Note: the PDK is modified. The flow below ran on IHP SG13G2 with a modified .lib file, in which the cells' delays, pin capacitances and power were randomly rescaled. The results are therefore not those of the original IHP SG13G2. The other PDK files (.lef, .gds, wire RC) are unchanged.

`config.mk`:
```
export PLATFORM = ihp-sg13g2
export DESIGN_NAME = audio_sample_feeder
export DESIGN_NICKNAME = d
export VERILOG_FILES = /design/src/rtl/audio_sample_feeder.sv
export SDC_FILE = /design/constraint.sdc
export NUM_CORES = 1
export LEC_CHECK = 0
export BUFFER_PORTS_ARGS = -buffer_cell sg13g2_buf_2
export CORE_UTILIZATION = 40
export CTS_BUF_LIST = sg13g2_buf_2
export DETAILED_ROUTE_END_ITERATION = 12
export GPL_ROUTABILITY_DRIVEN = 0
export LIB_FILES = /design/modified/sg13g2_stdcell_typ_1p20V_25C.lib
export PLACE_DENSITY_LB_ADDON = 0.3
export SETUP_SLACK_MARGIN = 0.3
export SYNTH_ARGS = -nofsm -noshare
export SYNTH_HDL_FRONTEND = slang
export SYNTH_SLANG_ARGS = --single-unit
```
`constraint.sdc`:
```
create_clock -name clk -period 3.5 [get_ports clk]
set_input_delay 1.05 -clock clk [delete_from_list [all_inputs] [get_ports clk]]
set_output_delay 1.05 -clock clk [all_outputs]
set_load 0.02 [all_outputs]
```
`src/rtl/audio_sample_feeder.sv`:
```
// Paces buffered 16-bit audio samples out at one write strobe every DIV clocks.
// A FIFO is pre-filled to PRIME entries first; if it runs dry, zero samples are sent.
//
// state    | meaning
// ---------+------------------------------------------------------------
// ST_IDLE  | flushed, no output; waits for en
// ST_PRIME | accepting samples until the FIFO holds PRIME entries
// ST_RUN   | one strobe per DIV cycles; pops a sample or inserts a zero
module audio_sample_feeder #(
    parameter int DIV   = 3125,
    parameter int DEPTH = 16,
    parameter int PRIME = 8
) (
    input  logic                     clk,
    input  logic                     reset,
    input  logic                     en,
    input  logic [15:0]              s_data,
    input  logic                     s_valid,
    output logic                     s_ready,
    output logic [15:0]              x_i,
    output logic                     write,
    output logic                     underrun,
    output logic [$clog2(DEPTH):0]   level,
    output logic [31:0]              sample_count
);

    localparam int AW = $clog2(DEPTH);
    localparam int DW = $clog2(DIV);
    localparam logic [DW-1:0] DIV_LOAD  = DW'(DIV - 1);
    localparam logic [DW-1:0] DIV_ONE   = DW'(1);
    localparam logic [AW:0]   PTR_ONE   = (AW+1)'(1);
    localparam logic [AW:0]   PRIME_LVL = (AW+1)'(PRIME);

    typedef enum logic [1:0] {
        ST_IDLE  = 2'd0,
        ST_PRIME = 2'd1,
        ST_RUN   = 2'd2
    } state_t;

    state_t          state;
    logic [AW:0]     wr_ptr;
    logic [AW:0]     rd_ptr;
    logic [DW-1:0]   div_cnt;
    logic [15:0]     mem [DEPTH];
    logic            full;
    logic            empty;
    logic            push;

    // Pointers carry one extra wrap bit so full and empty are distinguishable.
    assign full    = (wr_ptr[AW] != rd_ptr[AW]) && (wr_ptr[AW-1:0] == rd_ptr[AW-1:0]);
    assign empty   = (wr_ptr == rd_ptr);
    assign level   = wr_ptr - rd_ptr;
    assign s_ready = (state != ST_IDLE) && !full;
    assign push    = s_valid && s_ready;

    always_ff @(posedge clk) begin
        if (push) begin
            mem[wr_ptr[AW-1:0]] <= s_data;
        end
    end

    always_ff @(posedge clk or negedge reset) begin
        if (!reset) begin
            state        <= ST_IDLE;
            wr_ptr       <= '0;
            rd_ptr       <= '0;
            div_cnt      <= '0;
            x_i          <= '0;
            write        <= 1'b0;
            underrun     <= 1'b0;
            sample_count <= '0;
        end else begin
            write <= 1'b0;
            case (state)
                ST_IDLE: begin
                    wr_ptr       <= '0;
                    rd_ptr       <= '0;
                    div_cnt      <= '0;
                    underrun     <= 1'b0;
                    sample_count <= '0;
                    if (en) begin
                        state <= ST_PRIME;
                    end
                end
                ST_PRIME: begin
                    if (!en) begin
                        state        <= ST_IDLE;
                        wr_ptr       <= '0;
                        rd_ptr       <= '0;
                        div_cnt      <= '0;
                        underrun     <= 1'b0;
                        sample_count <= '0;
                    end else begin
                        if (push) begin
                            wr_ptr <= wr_ptr + PTR_ONE;
                        end
                        if (level >= PRIME_LVL) begin
                            state   <= ST_RUN;
                            div_cnt <= DIV_LOAD;
                        end
                    end
                end
                ST_RUN: begin
                    if (!en) begin
                        // Dropping en suppresses any tick due this cycle.
                        state        <= ST_IDLE;
                        wr_ptr       <= '0;
                        rd_ptr       <= '0;
                        div_cnt      <= '0;
                        underrun     <= 1'b0;
                        sample_count <= '0;
                    end else begin
                        if (push) begin
                            wr_ptr <= wr_ptr + PTR_ONE;
                        end
                        if (div_cnt == '0) begin
                            div_cnt      <= DIV_LOAD;
                            write        <= 1'b1;
                            sample_count <= sample_count + 32'd1;
                            // Empty is judged before any same-cycle push lands.
                            if (!empty) begin
                                x_i    <= mem[rd_ptr[AW-1:0]];
                                rd_ptr <= rd_ptr + PTR_ONE;
                            end else begin
                                x_i      <= '0;
                                underrun <= 1'b1;
                            end
                        end else begin
                            div_cnt <= div_cnt - DIV_ONE;
                        end
                    end
                end
                default: begin
                    state <= ST_IDLE;
                end
            endcase
        end
    end

endmodule

```
`ihp-sg13g2_excerpts/config.mk`:
```
# Some lines of ihp-sg13g2/config.mk
# The design's config.mk overrides what is set with ?=.
export DONT_USE_CELLS += \
sg13g2_lgcp_1 \
sg13g2_sighold \
sg13g2_slgcp_1 \
sg13g2_dfrbp_2
export CORE_MARGIN ?= 17.5
export PLACE_DENSITY ?= 0.65
export MIN_ROUTING_LAYER    ?= Metal2
export MAX_ROUTING_LAYER    ?= Metal5
```
`ihp-sg13g2_excerpts/tech.lef`:
```
# Some lines of ihp-sg13g2/lef/sg13g2_tech.lef
LAYER Metal1
  TYPE ROUTING ;
  DIRECTION HORIZONTAL ;
  PITCH 0.42 ;
  WIDTH 0.16 ;
END Metal1
LAYER Metal2
  TYPE ROUTING ;
  DIRECTION VERTICAL ;
  PITCH 0.48 ;
  WIDTH 0.20 ;
END Metal2
LAYER Metal3
  TYPE ROUTING ;
  DIRECTION HORIZONTAL ;
  PITCH 0.42 ;
  WIDTH 0.20 ;
END Metal3
LAYER Metal4
  TYPE ROUTING ;
  DIRECTION VERTICAL ;
  PITCH 0.48 ;
  WIDTH 0.20 ;
END Metal4
LAYER Metal5
  TYPE ROUTING ;
  DIRECTION HORIZONTAL ;
  PITCH 0.42 ;
  WIDTH 0.20 ;
END Metal5
# Some lines of ihp-sg13g2/lef/sg13g2_stdcell.lef
SITE CoreSite
  CLASS CORE ;
  SIZE 0.48 BY 3.78 ;
END CoreSite
```
`ihp-sg13g2_excerpts/setRC.tcl`:
```
# Some lines of ihp-sg13g2/setRC.tcl
# Resistance in kohm and capacitance in pF, per um of wire. Final timing uses extracted values instead.
set_layer_rc -layer Metal2 -resistance 2.53519E-03 -capacitance 1.69121E-04
set_layer_rc -layer Metal3 -resistance 1.54329E-03 -capacitance 1.82832E-04
set_layer_rc -layer Metal4 -resistance 6.31424E-04 -capacitance 1.66454E-04
set_layer_rc -layer Metal5 -resistance 6.84051E-04 -capacitance 8.57431E-05
set_wire_rc -signal -resistance 2.07259E-03 -capacitance 1.73072E-04
set_wire_rc -clock -resistance 2.48603E-03 -capacitance 1.44812E-04
```
`ihp-sg13g2_excerpts/modified/cells.lib`:
```
/* Modified .lib (not the original IHP SG13G2 values) */
/* An excerpt, not the whole library; the values are the modified ones that the flow read. It holds,
   for a selection of cell families, the type with the most instances after synthesis of the first
   run. It also covers part of the worst setup path after synthesis of the first run. Delay tables
   are given for some arcs of that path, cut to the rows and columns near its slews and loads. Where
   several tables fit an arc's edges, the slowest sets its delay; tables that set no delay on this
   path are left out. Further tables are examples, with their first few index points only. Other
   cells, attributes and tables are omitted. */
/* /design/modified/sg13g2_stdcell_typ_1p20V_25C.lib (modified) */
library (sg13g2_stdcell_typ_1p20V_25C) {
  delay_model : table_lookup;
  capacitive_load_unit (1,pf);
  leakage_power_unit : "1pW";
  time_unit : "1ns";
  voltage_unit : "1V";
  nom_voltage : 1.2;
  power_lut_template (POWER_7x7ds1) {
    variable_1 : input_transition_time;
    variable_2 : total_output_net_capacitance;
  }
  lu_table_template (TIMING_DELAY_7x7ds1) {
    variable_1 : input_net_transition;
    variable_2 : total_output_net_capacitance;
  }
  power_lut_template (passive_POWER_7x1ds1) {
    variable_1 : input_transition_time;
  }
  cell (sg13g2_a21oi_1) {
    area : 9.072;
    cell_leakage_power : 87.0025;
    pin (Y) {
      direction : "output";
      function : "!((A1*A2)+B1)";
      timing () {
        related_pin : "A1";
        timing_sense : negative_unate;
        timing_type : combinational;
        cell_rise (TIMING_DELAY_7x7ds1) {
          index_1 ("0.0186, 0.0966, 0.174");
          index_2 ("0.001, 0.0234, 0.039");
          values ( \
            "0.0858457, 0.327026, 0.491787", \
            "0.132945, 0.386426, 0.551963", \
            "0.158728, 0.436367, 0.60401" \
          );
        }
      }
    }
    pin (A1) {
      direction : "input";
      capacitance : 0.00283308;
    }
    pin (A2) {
      direction : "input";
      capacitance : 0.00286652;
    }
    pin (B1) {
      direction : "input";
      capacitance : 0.00270559;
    }
  }
  cell (sg13g2_and2_1) {
    area : 9.072;
    cell_leakage_power : 187.15;
    pin (X) {
      direction : "output";
      function : "(A*B)";
      timing () {
        related_pin : "A";
        timing_sense : positive_unate;
        timing_type : combinational;
        cell_rise (TIMING_DELAY_7x7ds1) {
          index_1 ("0.0186, 0.0966");
          index_2 ("0.001, 0.0234, 0.039");
          values ( \
            "0.0735902, 0.149941, 0.198451", \
            "0.109321, 0.186752, 0.235178" \
          );
        }
      }
    }
    pin (A) {
      direction : "input";
      capacitance : 0.00282224;
    }
    pin (B) {
      direction : "input";
      capacitance : 0.00281509;
    }
  }
  cell (sg13g2_buf_1) {
    area : 7.2576;
    cell_leakage_power : 134.587;
    pin (X) {
      direction : "output";
      function : "A";
    }
    pin (A) {
      direction : "input";
      capacitance : 0.00174281;
    }
  }
  cell (sg13g2_buf_2) {
    area : 9.072;
    pin (X) {
      direction : "output";
      function : "A";
      timing () {
        related_pin : "A";
        timing_sense : positive_unate;
        timing_type : combinational;
        cell_rise (TIMING_DELAY_7x7ds1) {
          index_1 ("0.0186, 0.0966, 0.174");
          index_2 ("0.001, 0.0468");
          values ( \
            "0.0986802, 0.222116", \
            "0.164575, 0.289912", \
            "0.20721, 0.335155" \
          );
        }
      }
    }
    pin (A) {
      direction : "input";
      capacitance : 0.00201683;
    }
  }
  cell (sg13g2_dfrbpq_1) {
    area : 48.9888;
    cell_leakage_power : 811.72;
    pin (Q) {
      direction : "output";
      function : "IQ";
      timing () {
        related_pin : "CLK";
        timing_sense : non_unate;
        timing_type : rising_edge;
        cell_rise (TIMING_DELAY_7x7ds1) {
          index_1 ("0.0186, 0.0966, 0.174");
          index_2 ("0.001, 0.0234, 0.039");
          values ( \
            "0.179759, 0.254789, 0.304603", \
            "0.222965, 0.298657, 0.348604", \
            "0.252485, 0.328037, 0.377972" \
          );
        }
      }
    }
    pin (CLK) {
      direction : "input";
      capacitance : 0.00213265;
      internal_power () {
        rise_power (passive_POWER_7x1ds1) {
          index_1 ("0.0186, 0.0966");
          values ( \
            "0.0185586, 0.0179096" \
          );
        }
      }
    }
    pin (D) {
      direction : "input";
      capacitance : 0.00109311;
    }
    pin (RESET_B) {
      direction : "input";
      capacitance : 0.00391673;
    }
    ff (IQ,IQN) {
      clear : "RESET_B'";
      clocked_on : "CLK";
      next_state : "D";
    }
  }
  cell (sg13g2_inv_1) {
    area : 5.4432;
    cell_leakage_power : 102.065;
    pin (Y) {
      direction : "output";
      function : "!(A)";
      timing () {
        related_pin : "A";
        timing_sense : negative_unate;
        timing_type : combinational;
        cell_rise (TIMING_DELAY_7x7ds1) {
          index_1 ("0.0186, 0.0966, 0.174");
          index_2 ("0.001, 0.0234");
          values ( \
            "0.0226212, 0.0933866", \
            "0.0438167, 0.140117", \
            "0.0544052, 0.177133" \
          );
        }
      }
    }
    pin (A) {
      direction : "input";
      capacitance : 0.00335492;
    }
  }
  cell (sg13g2_mux2_1) {
    area : 18.144;
    cell_leakage_power : 256.193;
    pin (X) {
      direction : "output";
      function : "(!S*A0)+(S*A1)";
      timing () {
        related_pin : "A0";
        timing_sense : positive_unate;
        timing_type : combinational;
        cell_rise (TIMING_DELAY_7x7ds1) {
          index_1 ("0.0186, 0.0966, 0.174");
          index_2 ("0.001, 0.0234, 0.039");
          values ( \
            "0.087094, 0.164946, 0.213881", \
            "0.126244, 0.204463, 0.253504", \
            "0.152886, 0.232089, 0.281288" \
          );
        }
      }
      internal_power () {
        related_pin : "S";
        rise_power (POWER_7x7ds1) {
          index_1 ("0.0186, 0.0966");
          index_2 ("0.001, 0.0234, 0.039");
          values ( \
            "0.0118906, 0.0123892, 0.0124252", \
            "0.0117709, 0.0122442, 0.0123207" \
          );
        }
      }
    }
    pin (A0) {
      direction : "input";
      capacitance : 0.00261372;
    }
    pin (A1) {
      direction : "input";
      capacitance : 0.00271153;
    }
    pin (S) {
      direction : "input";
      capacitance : 0.00474729;
    }
  }
  cell (sg13g2_nand2_1) {
    area : 7.2576;
    cell_leakage_power : 74.746;
    pin (Y) {
      direction : "output";
      function : "!(A*B)";
      timing () {
        related_pin : "B";
        timing_sense : negative_unate;
        timing_type : combinational;
        cell_fall (TIMING_DELAY_7x7ds1) {
          index_1 ("0.0966, 0.174");
          index_2 ("0.001, 0.0234");
          values ( \
            "0.0967049, 0.267397", \
            "0.119833, 0.318102" \
          );
        }
      }
      internal_power () {
        related_pin : "B";
        rise_power (POWER_7x7ds1) {
          index_1 ("0.0186, 0.0966, 0.174");
          index_2 ("0.001, 0.0234");
          values ( \
            "0.00249359, 0.0026822", \
            "0.00229858, 0.00250818", \
            "0.0024473, 0.00242935" \
          );
        }
      }
    }
    pin (A) {
      direction : "input";
      capacitance : 0.0026262;
    }
    pin (B) {
      direction : "input";
      capacitance : 0.00271009;
    }
  }
  cell (sg13g2_nand4_1) {
    area : 10.8864;
    pin (Y) {
      direction : "output";
      function : "!(A*B*C*D)";
      timing () {
        related_pin : "D";
        timing_sense : negative_unate;
        timing_type : combinational;
        cell_fall (TIMING_DELAY_7x7ds1) {
          index_1 ("0.0186, 0.0966");
          index_2 ("0.001, 0.0234, 0.039");
          values ( \
            "0.134389, 0.422642, 0.621171", \
            "0.176246, 0.469776, 0.66889" \
          );
        }
      }
    }
    pin (A) {
      direction : "input";
      capacitance : 0.00261264;
    }
    pin (B) {
      direction : "input";
      capacitance : 0.00273941;
    }
    pin (C) {
      direction : "input";
      capacitance : 0.00275645;
    }
    pin (D) {
      direction : "input";
      capacitance : 0.0027294;
    }
  }
  cell (sg13g2_nor2_1) {
    area : 7.2576;
    cell_leakage_power : 125.214;
    pin (Y) {
      direction : "output";
      function : "!(A+B)";
      timing () {
        related_pin : "B";
        timing_sense : negative_unate;
        timing_type : combinational;
        cell_rise (TIMING_DELAY_7x7ds1) {
          index_1 ("0.0966, 0.174");
          index_2 ("0.001, 0.0234");
          values ( \
            "0.0676492, 0.235698", \
            "0.0819821, 0.274281" \
          );
        }
      }
    }
    pin (A) {
      direction : "input";
      capacitance : 0.00273661;
    }
    pin (B) {
      direction : "input";
      capacitance : 0.00262715;
    }
  }
  cell (sg13g2_o21ai_1) {
    area : 9.072;
    cell_leakage_power : 125.374;
    pin (Y) {
      direction : "output";
      function : "!((A1+A2)*B1)";
      timing () {
        related_pin : "A2";
        timing_sense : negative_unate;
        timing_type : combinational;
        cell_rise (TIMING_DELAY_7x7ds1) {
          index_1 ("0.0186, 0.0966");
          index_2 ("0.001, 0.0234, 0.039");
          values ( \
            "0.0748593, 0.276946, 0.414382", \
            "0.112509, 0.32255, 0.460436" \
          );
        }
      }
      timing () {
        related_pin : "B1";
        timing_sense : negative_unate;
        timing_type : combinational;
        when : "(!A1 * A2)";
        cell_rise (TIMING_DELAY_7x7ds1) {
          index_1 ("0.0966, 0.174");
          index_2 ("0.001, 0.0234");
          values ( \
            "0.0639898, 0.188488", \
            "0.0800157, 0.234816" \
          );
        }
      }
    }
    pin (A1) {
      direction : "input";
      capacitance : 0.00374242;
    }
    pin (A2) {
      direction : "input";
      capacitance : 0.00370807;
    }
    pin (B1) {
      direction : "input";
      capacitance : 0.00356269;
    }
  }
  cell (sg13g2_or4_1) {
    area : 14.5152;
    cell_leakage_power : 117.904;
    pin (X) {
      direction : "output";
      function : "(A+B+C+D)";
      timing () {
        related_pin : "A";
        timing_sense : positive_unate;
        timing_type : combinational;
        cell_rise (TIMING_DELAY_7x7ds1) {
          index_1 ("0.0186, 0.0966, 0.174");
          index_2 ("0.001, 0.0234, 0.039");
          values ( \
            "0.101325, 0.205787, 0.272064", \
            "0.165945, 0.270177, 0.336477", \
            "0.210598, 0.316683, 0.382742" \
          );
        }
      }
    }
    pin (A) {
      direction : "input";
      capacitance : 0.00199264;
    }
    pin (B) {
      direction : "input";
      capacitance : 0.00192281;
    }
    pin (C) {
      direction : "input";
      capacitance : 0.00189758;
    }
    pin (D) {
      direction : "input";
      capacitance : 0.00183436;
    }
  }
  cell (sg13g2_tiehi) {
    area : 7.2576;
    cell_leakage_power : 66.1954;
    pin (L_HI) {
      direction : "output";
      function : "1";
    }
  }
  cell (sg13g2_xnor2_1) {
    area : 14.5152;
    cell_leakage_power : 165.552;
    pin (Y) {
      direction : "output";
      function : "!(A^B)";
    }
    pin (A) {
      direction : "input";
      capacitance : 0.00522826;
    }
    pin (B) {
      direction : "input";
      capacitance : 0.00473213;
    }
  }
  cell (sg13g2_xor2_1) {
    area : 14.5152;
    pin (X) {
      direction : "output";
      function : "(A^B)";
      timing () {
        related_pin : "B";
        timing_sense : positive_unate;
        timing_type : combinational;
        when : "!A";
        cell_fall (TIMING_DELAY_7x7ds1) {
          index_1 ("0.0966, 0.174");
          index_2 ("0.001, 0.0234, 0.039");
          values ( \
            "0.188459, 0.293217, 0.352844", \
            "0.224167, 0.331561, 0.391902" \
          );
        }
      }
    }
    pin (A) {
      direction : "input";
      capacitance : 0.0053431;
    }
    pin (B) {
      direction : "input";
      capacitance : 0.00477612;
    }
  }
}
```
(results with the modified .lib)
The excerpt's cells in the synthesized netlist of the first run

Cells by type:

| cell type        | count | total area (µm²) |
|---|---|---|
| dfrbpq_1         | 330   | 16166.3 |
| mux2_1           | 260   | 4717.4 |
| nand2_1          | 61    | 442.7 |
| nor2_1           | 59    | 428.2 |
| buf_1            | 58    | 420.9 |
| o21ai_1          | 46    | 417.3 |
| inv_1            | 43    | 234.1 |
| xnor2_1          | 25    | 362.9 |
| a21oi_1          | 20    | 181.4 |
| buf_2            | 19    | 172.4 |
| xor2_1           | 15    | 217.7 |
| nand4_1          | 11    | 119.8 |
| and2_1           | 9     | 81.6 |
| or4_1            | 2     | 29.0 |
| tiehi            | 1     | 7.3 |
| other types (21) | 236   | 5314.2 |
| total            | 1195  | 29313.2 |

Slew, load and delay along the worst setup path after synthesis of the first run

OpenSTA, ideal clock, no wires.

Path kind: input -> register
Input arrival: 1.0500 ns

Arc by arc:

| cell type | pins    | edges        | input transition (ns) | load (pF) | arc delay (ns) | arrival at the output (ns) |
|---|---|---|---|---|---|---|
| buf_2     | A to X  | fall to fall | 0.0000                | 0.0176    | 0.1312         | 1.1812 |
| o21ai_1   | A2 to Y | fall to rise | 0.0691                | 0.0020    | 0.1089         | 1.2901 |
| buf_2     | A to X  | rise to rise | 0.0829                | 0.0235    | 0.2144         | 1.5046 |
| nand2_1   | B to Y  | rise to fall | 0.1064                | 0.0114    | 0.1807         | 1.6852 |
| o21ai_1   | B1 to Y | fall to rise | 0.1457                | 0.0125    | 0.1480         | 1.8332 |
| buf_8     | A to X  | rise to rise | 0.2092                | 0.0281    | 0.2421         | 2.0753 |
| nand4_1   | D to Y  | rise to fall | 0.0636                | 0.0047    | 0.2067         | 2.2820 |
| xor2_1    | B to X  | fall to fall | 0.1710                | 0.0026    | 0.2303         | 2.5123 |
| nor2_1    | B to Y  | fall to rise | 0.1060                | 0.0011    | 0.0700         | 2.5823 |

Arrival time: 2.5823 ns
Required time: 3.3544 ns
Slack: 0.7721 ns

(results with the modified .lib)
==> impl_metrics.yaml, run 1 <==
power:
  p_int_mw: 10.1
  power_density_nw_per_um2: 341
  p_switching_mw: 1.11
  clkPwrFrac_pct: 16.5
  p_sw_share_pct: 9.93
  p_leak_nw: 3070
  combPwrFrac_pct: 4.7
  power_frac_seq_pct: 78.8
  ir_drop_v: 0.00271
route:
  drtIter0Drc: 411
  wl_mm: 53.5
  wl_per_cell_um: 31.0
  vias_per_cell: 5.84
  ant_nets: 0
  vias: 10100
  dr.pass1.iters: 4
  drc: 0
floorplan:
  core_area_sq_um: 72500
  dieArea_sq_um: 93500
  die_width_um: 306
  fp-row-count: 71
  initial_utilization_pct: 40.4
  io_pins: 76
  taps: 0
  dieHeight_um: 306
final_layout:
  final_common_cell: "dfrbpq_1"
  nNetsFinal: 1692
  utilization_pct: 45.2
  layoutNonFillerInstCount: 1722
  n_antenna_cell: 0
  syn_to_final_growth_pct: 11.9
  design_area_sq_um: 32800
  final_cell_mix: "dfrbpq_1 (323), mux2_1 (260), tiehi (256)"
  drive_gt1_share_pct: 15.3
place:
  dpl_cell_area_sq_um: 31200
  port_buffers: 75
  pre_cts_ws_ns: 0.164
  dp_hpwl_mm: 39.3
  place_inst: 1548
sta:
  finalHoldViolCount: 0
  rsz0062_at_grt: "yes"
  finalCriticalPeriod_ns: 3.88
  fmax_mhz: 258
  setup_viol: 2
  final.setup.worst_slack_ns: -0.381
  worst_pin_slew_ns: 0.672
  max_slew_margin_pct: 73.2
  final.period_utilization_pct: 111
  drv_fanout: 1
  fin_skew_ns: 0.0517
  maxSlewViolCount: 0
yosys:
  seq_area_frac_synth_pct: 55.2
  ys.flop_type: "dfrbpq_1"
  ys_ff_latch: 330
  synthDistinctLibCells: 36
  syn_area_per_cell_sq_um: 24.5
  synthCells: 1195
  synth.cell_area_sq_um: 29300
  yosysWarningCount: 1
setup_path:
  end_kind: "output port"
  startpoint_type: "flop"
  worst-path-max-fanout: 3
  timing.rr.start: "rd_ptr[0]$_DFFE_PN0P_"
  slowest_stage: "a221oi_1"
  required_ns: 2.45
  cp-startpoint: "rd_ptr[1]$_DFFE_PN0P_"
  crit_type: "reg -> out"
  slowest_delay_ns: 0.36
  crit_arrival_ns: 2.83
  worstPathCellList: "nand2b_1 -> a221oi_1 -> buf_1 -> o21ai_1 -> a21oi_2 -> xnor2_1 -> buf_2"
grt:
  grt.overflow.total: 0
  antenna_found_initial: 1
  grt_usage_pct: 7.43
  grt_pass1_wl_mm: 80.8
  grt_pass1_vias: 10900
  grt_max_degree: 17
clock_network:
  clock_latency_ns: 0.98
  cts.sink_count: 330
  cts_tree: "done"
  clk_pin_slew_ns: 0.09
  cts_htree_levels: 4
  cts_root_buffer: "buf_2"
  ctsLongestPathBuffers: 3
  cts_hold_buf: 0
  cts_buffers: 103
worst_hold_path:
  min_from: "s_data[15]"
  min_path_type: "in -> reg"
run_status:
  status: "finished with violations"
  violations: "fanout limit, setup timing"
flow_run:
  max_cap_violations: 0
[flip-flops by register name (all words and copies together) (netlist names)]
register / count
wr_ptr: 5
mem: 256
div_cnt: 12
rd_ptr: 5
write: 1
x_i: 16
state: 2
sample_count: 32
underrun: 1
[metrics by stage]
stage	hold WS [ns]	setup TNS, ns	power (mW)
2_1_floorplan	0.338	0	9.43
3_3_place_gp	0.346	0	9.54
3_5_place_dp	0.352	0	9.54
4_1_cts	0.309	-0.772	11.2
5_1_grt	0.187	-1.87	11.4
6_report	0.356	-0.666	11.2
[cell usage after synthesis, types with 20 or more instances]
master / count / share of area [%]
dfrbpq_1: 330 / 55
mux2_1: 260 / 16
mux4_1: 77 / 10
nand2_1: 61 / 1.5
nor2_1: 59 / 1.5
buf_1: 58 / 1.4
o21ai_1: 46 / 1.4
inv_1: 43 / 0.80
buf_8: 33 / 2.7
xnor2_1: 25 / 1.2
nand3_1: 21 / 0.65
nor3_1: 21 / 0.65
a21oi_1: 20 / 0.62
[final cells by class]
cell class / instances / area [sq um]
repair buffers: 243 / 2020
inverters: 43 / 238
fillers: 4161 / 39700
flip-flops and latches: 330 / 16200
multi-input cells: 695 / 11100
clock buffers: 150 / 1360
clock inverters: 5 / 27.2
tie cells: 256 / 1860
[final timing paths]
path	to	slack [ns]	depth (start not counted)
setup / recovery	level[4]	-0.38	7
hold / removal	mem[2][15]$_DFFE_PP_	0.36	2
setup reg to reg	mem[12][10]$_DFFE_PP_	0.45	10
hold reg to reg	x_i[14]$_DFFE_PN0P_	0.37	2
max in group asynchronous	sample_count[5]$_DFFE_PN0P_	1.98	3
min in group asynchronous	wr_ptr[0]$_DFFE_PN0P_	0.56	1
[logic make-up (layout without fill, tap and decap cells)]
group | count (synthesis) | after routing | synth area share, %
mux | 337 | 337 | 26.1
buf+inv | 169 | 441 | 6.90
flops | 330 | 330 | 55.2
xor+xnor | 40 | 40 | 1.98
simple gates | 234 | 234 | 7.03
other cells | 1 | 256 | 0.0248
compound gates | 84 | 84 | 2.81
[timing repair]
item / CTS / global route
setup endpoints to repair: 7 / 51
pin swaps: 5 / 4
hold endpoints to repair: 0 / 0
setup buffers: 8 / 11
resized for setup: 13 / 16
[routing by layer]
layer,part of all wire (%),global-route usage (%),routed length [um],vias up
Metal5,0.026,0,14,-
Metal4,0.99,0,528,2
Metal3,45,12.2,24100,102
Metal2,54,18.1,28800,4672
Metal1,-,-,-,5284
[worst max-delay path: cells and delay by family (launching register included)]
family / cells / cell delay [ns]
compound gates: 3 / 0.65
xor+xnor: 1 / 0.23
buf+inv: 2 / 0.56
flops: 1 / 0.25
simple gates: 1 / 0.16
[power groups by stage]
| stage | logic [mW] | clock network [mW] | registers, mW |
|---|---|---|---|
| 5_1_grt | 0.571 | 2.04 | 8.80 |
| 6_report | 0.524 | 1.85 | 8.82 |
| 4_1_cts | 0.514 | 1.85 | 8.81 |
| 2_1_floorplan | 0.413 | 0 | 9.02 |
| 3_3_place_gp | 0.502 | 0 | 9.03 |
| 3_5_place_dp | 0.508 | 0 | 9.04 |
Power figures use the tool's default switching activity.
==> inputs of run 2 (changes only) <==
--- a/config.mk
+++ b/config.mk
@@ -6,6 +6,7 @@
 export NUM_CORES = 1
 export LEC_CHECK = 0
 export BUFFER_PORTS_ARGS = -buffer_cell sg13g2_buf_2
+export CORE_MARGIN = 25
 export CORE_UTILIZATION = 40
 export CTS_BUF_LIST = sg13g2_buf_2
 export DETAILED_ROUTE_END_ITERATION = 12
(results with the modified .lib)
==> run 2 against run 1 <==
Against the previous run:
- the run still ends with fanout limit, setup timing unresolved
- total power fell by 0.50%
- utilization grew 1.5 points
- clock power fell by 4%
- sequential share of layout area decreased by 1.6 points
- sequential cell count unchanged
- count of clock-buffer cells in the layout is 9 lower
- clock skew increased by 0.044 ns
- register-to-register slack got worse by 0.38 ns
- non-clock buffer count up 18
- hold slack lost 0.013 ns
- first-iteration DRC count is 21% higher
==> impl_metrics.yaml, run 2 (synthesis gave the netlist of run 1 again) <==
run_status:
  status: "finished with violations"
  violations: "fanout limit, setup timing"
sta:
  maxSlewViolCount: 0
  worst_pin_slew_ns: 0.738
  drv_fanout: 1
  finalSetupTns_ns: -0.817
  rsz0062_at_grt: "yes"
  setup_viol: 3
  final.period_utilization_pct: 108
  final.setup.worst_slack_ns: -0.285
  fin_skew_ns: 0.0962
  finalCriticalPeriod_ns: 3.79
  fmax_mhz: 264
  finalHoldViolCount: 0
  max_slew_margin_pct: 70.6
setup_path:
  worst-path-max-fanout: 3
  startpoint_type: "flop"
  required_ns: 2.45
  ff2ff_setup_slack_ns: 0.07
  rr_worst_depth: 17
  timing.rr.start: "rd_ptr[2]$_DFFE_PN0P_"
  crit_arrival_ns: 2.74
  end_kind: "output port"
  crit_type: "reg -> out"
  cp-startpoint: "wr_ptr[1]$_DFFE_PN0P_"
  r2r-end: "mem[15][2]$_DFFE_PP_"
final_layout:
  fill_cells: 4066
  largest_register_ffs: 256
  syn_to_final_growth_pct: 15.6
  final_common_cell: "dfrbpq_1"
  n_antenna_cell: 0
  final_cell_mix: "dfrbpq_1 (325), mux2_1 (260), tiehi (256)"
  utilization_pct: 46.7
  drive_gt1_share_pct: 17.9
  design_area_sq_um: 33900
  nNetsFinal: 1711
clock_network:
  ctsLongestPathBuffers: 3
  cts_htree_levels: 4
  cts_buffers: 104
  cts_root_buffer: "buf_2"
  cts.sink_count: 330
  clk_pin_slew_ns: 0.09
  clock_latency_ns: 1.01
  cts_tree: "done"
route:
  wl_mm: 54.5
  dr.pass1.iters: 4
  drtIter0Drc: 496
  vias_per_cell: 5.87
  wl_per_cell_um: 31.5
  ant_nets: 0
  drc: 0
  vias: 10200
floorplan:
  core_area_sq_um: 72500
  taps: 0
  dieArea_sq_um: 103000
  initial_utilization_pct: 40.4
  io_pins: 76
  die_width_um: 321
  dieHeight_um: 321
  fp-row-count: 71
worst_hold_path:
  hold_path_end: "mem[15][15]$_DFFE_PP_"
  min_path_type: "in -> reg"
  min_from: "s_data[15]"
  whs_path_depth: 2
grt:
  grt.overflow.total: 0
  grt_pass1_wl_mm: 80.4
  grt_usage_pct: 6.77
  grt_max_degree: 17
  antenna_found_initial: 1
  grt_pass1_vias: 10900
power:
  power_density_nw_per_um2: 329
  ir_drop_v: 0.00798
  finalPower_mw: 11.1
  p_leak_nw: 3030
place:
  dpl_cell_area_sq_um: 31100
  port_buffers: 75
  dp_hpwl_mm: 39.2
flow_run:
  max_cap_violations: 0
run 2: cell count changes in the layout (fill, tap and decap cells not counted), moves of 10 or more:
cell,before,now
buf_1,148,124
buf_16,0,17
buf_8,6,23
nand2_1,61,51
nand2_2,0,10
run 2: cell type report:
type,instances,area [sq um],share of cell area (%)
timing repair buffer,261,3100,9.16
clock buffer,141,1280,3.77
sequential,330,16200,47.7
inverter,43,238,0.701
tie,256,1860,5.48
clock inverter,8,43.5,0.129
multi-input combinational,695,11200,33.0
run 2: layer usage:
layer	global-route usage, %	wire length, um
Metal5	0	16
Metal4	0.174	1150
Metal3	11.4	24700
Metal2	16.0	28700
run 2: what timing repair did:
action                     in CTS  in global routing
pin swaps                       8                 16
setup endpoints to repair       7                214
setup buffers                  28                 21
hold endpoints to repair        0                  0
gates resized for setup        60                102
gates cloned                    0                  0
hold buffers                    0                  0
run 2: per-stage QoR:
step	cells	hold WS (ns)	setup slack [ns]
after floorplan	1450	0.338	0.772
after global placement	1536	0.343	0.260
after detailed placement	1536	0.350	0.187
after CTS	1713	0.311	-0.255
after global routing	1734	0.173	-0.607
final	1734	0.343	-0.285
run 2: how the worst max path moves through the flow:
stage	to	slack, ns	cells past startpoint
final	level[3]	-0.29	7
after global routing	level[4]	-0.61	7
after CTS	level[3]	-0.26	7
after detailed placement	x_i[4]$_DFFE_PN0P_	0.19	8
after global placement	x_i[4]$_DFFE_PN0P_	0.26	8
after floorplan	sample_count[3]$_DFFE_PN0P_	0.77	9
run 2: report_power, final:
part           switching (mW)  total (mW)  internal, mW
registers              0.0558        8.82          8.76
logic                   0.211       0.532         0.321
clock network           0.831        1.78         0.949
run 2: worst max-delay path, cell delays in order, from the launching register on:
cell	delay (ns)
dfrbpq_2	0.25
nand2b_1	0.12
a221oi_1	0.40
buf_2	0.31
buf_1	0.17
nor2_1	0.07
xnor2_1	0.17
buf_2	0.28
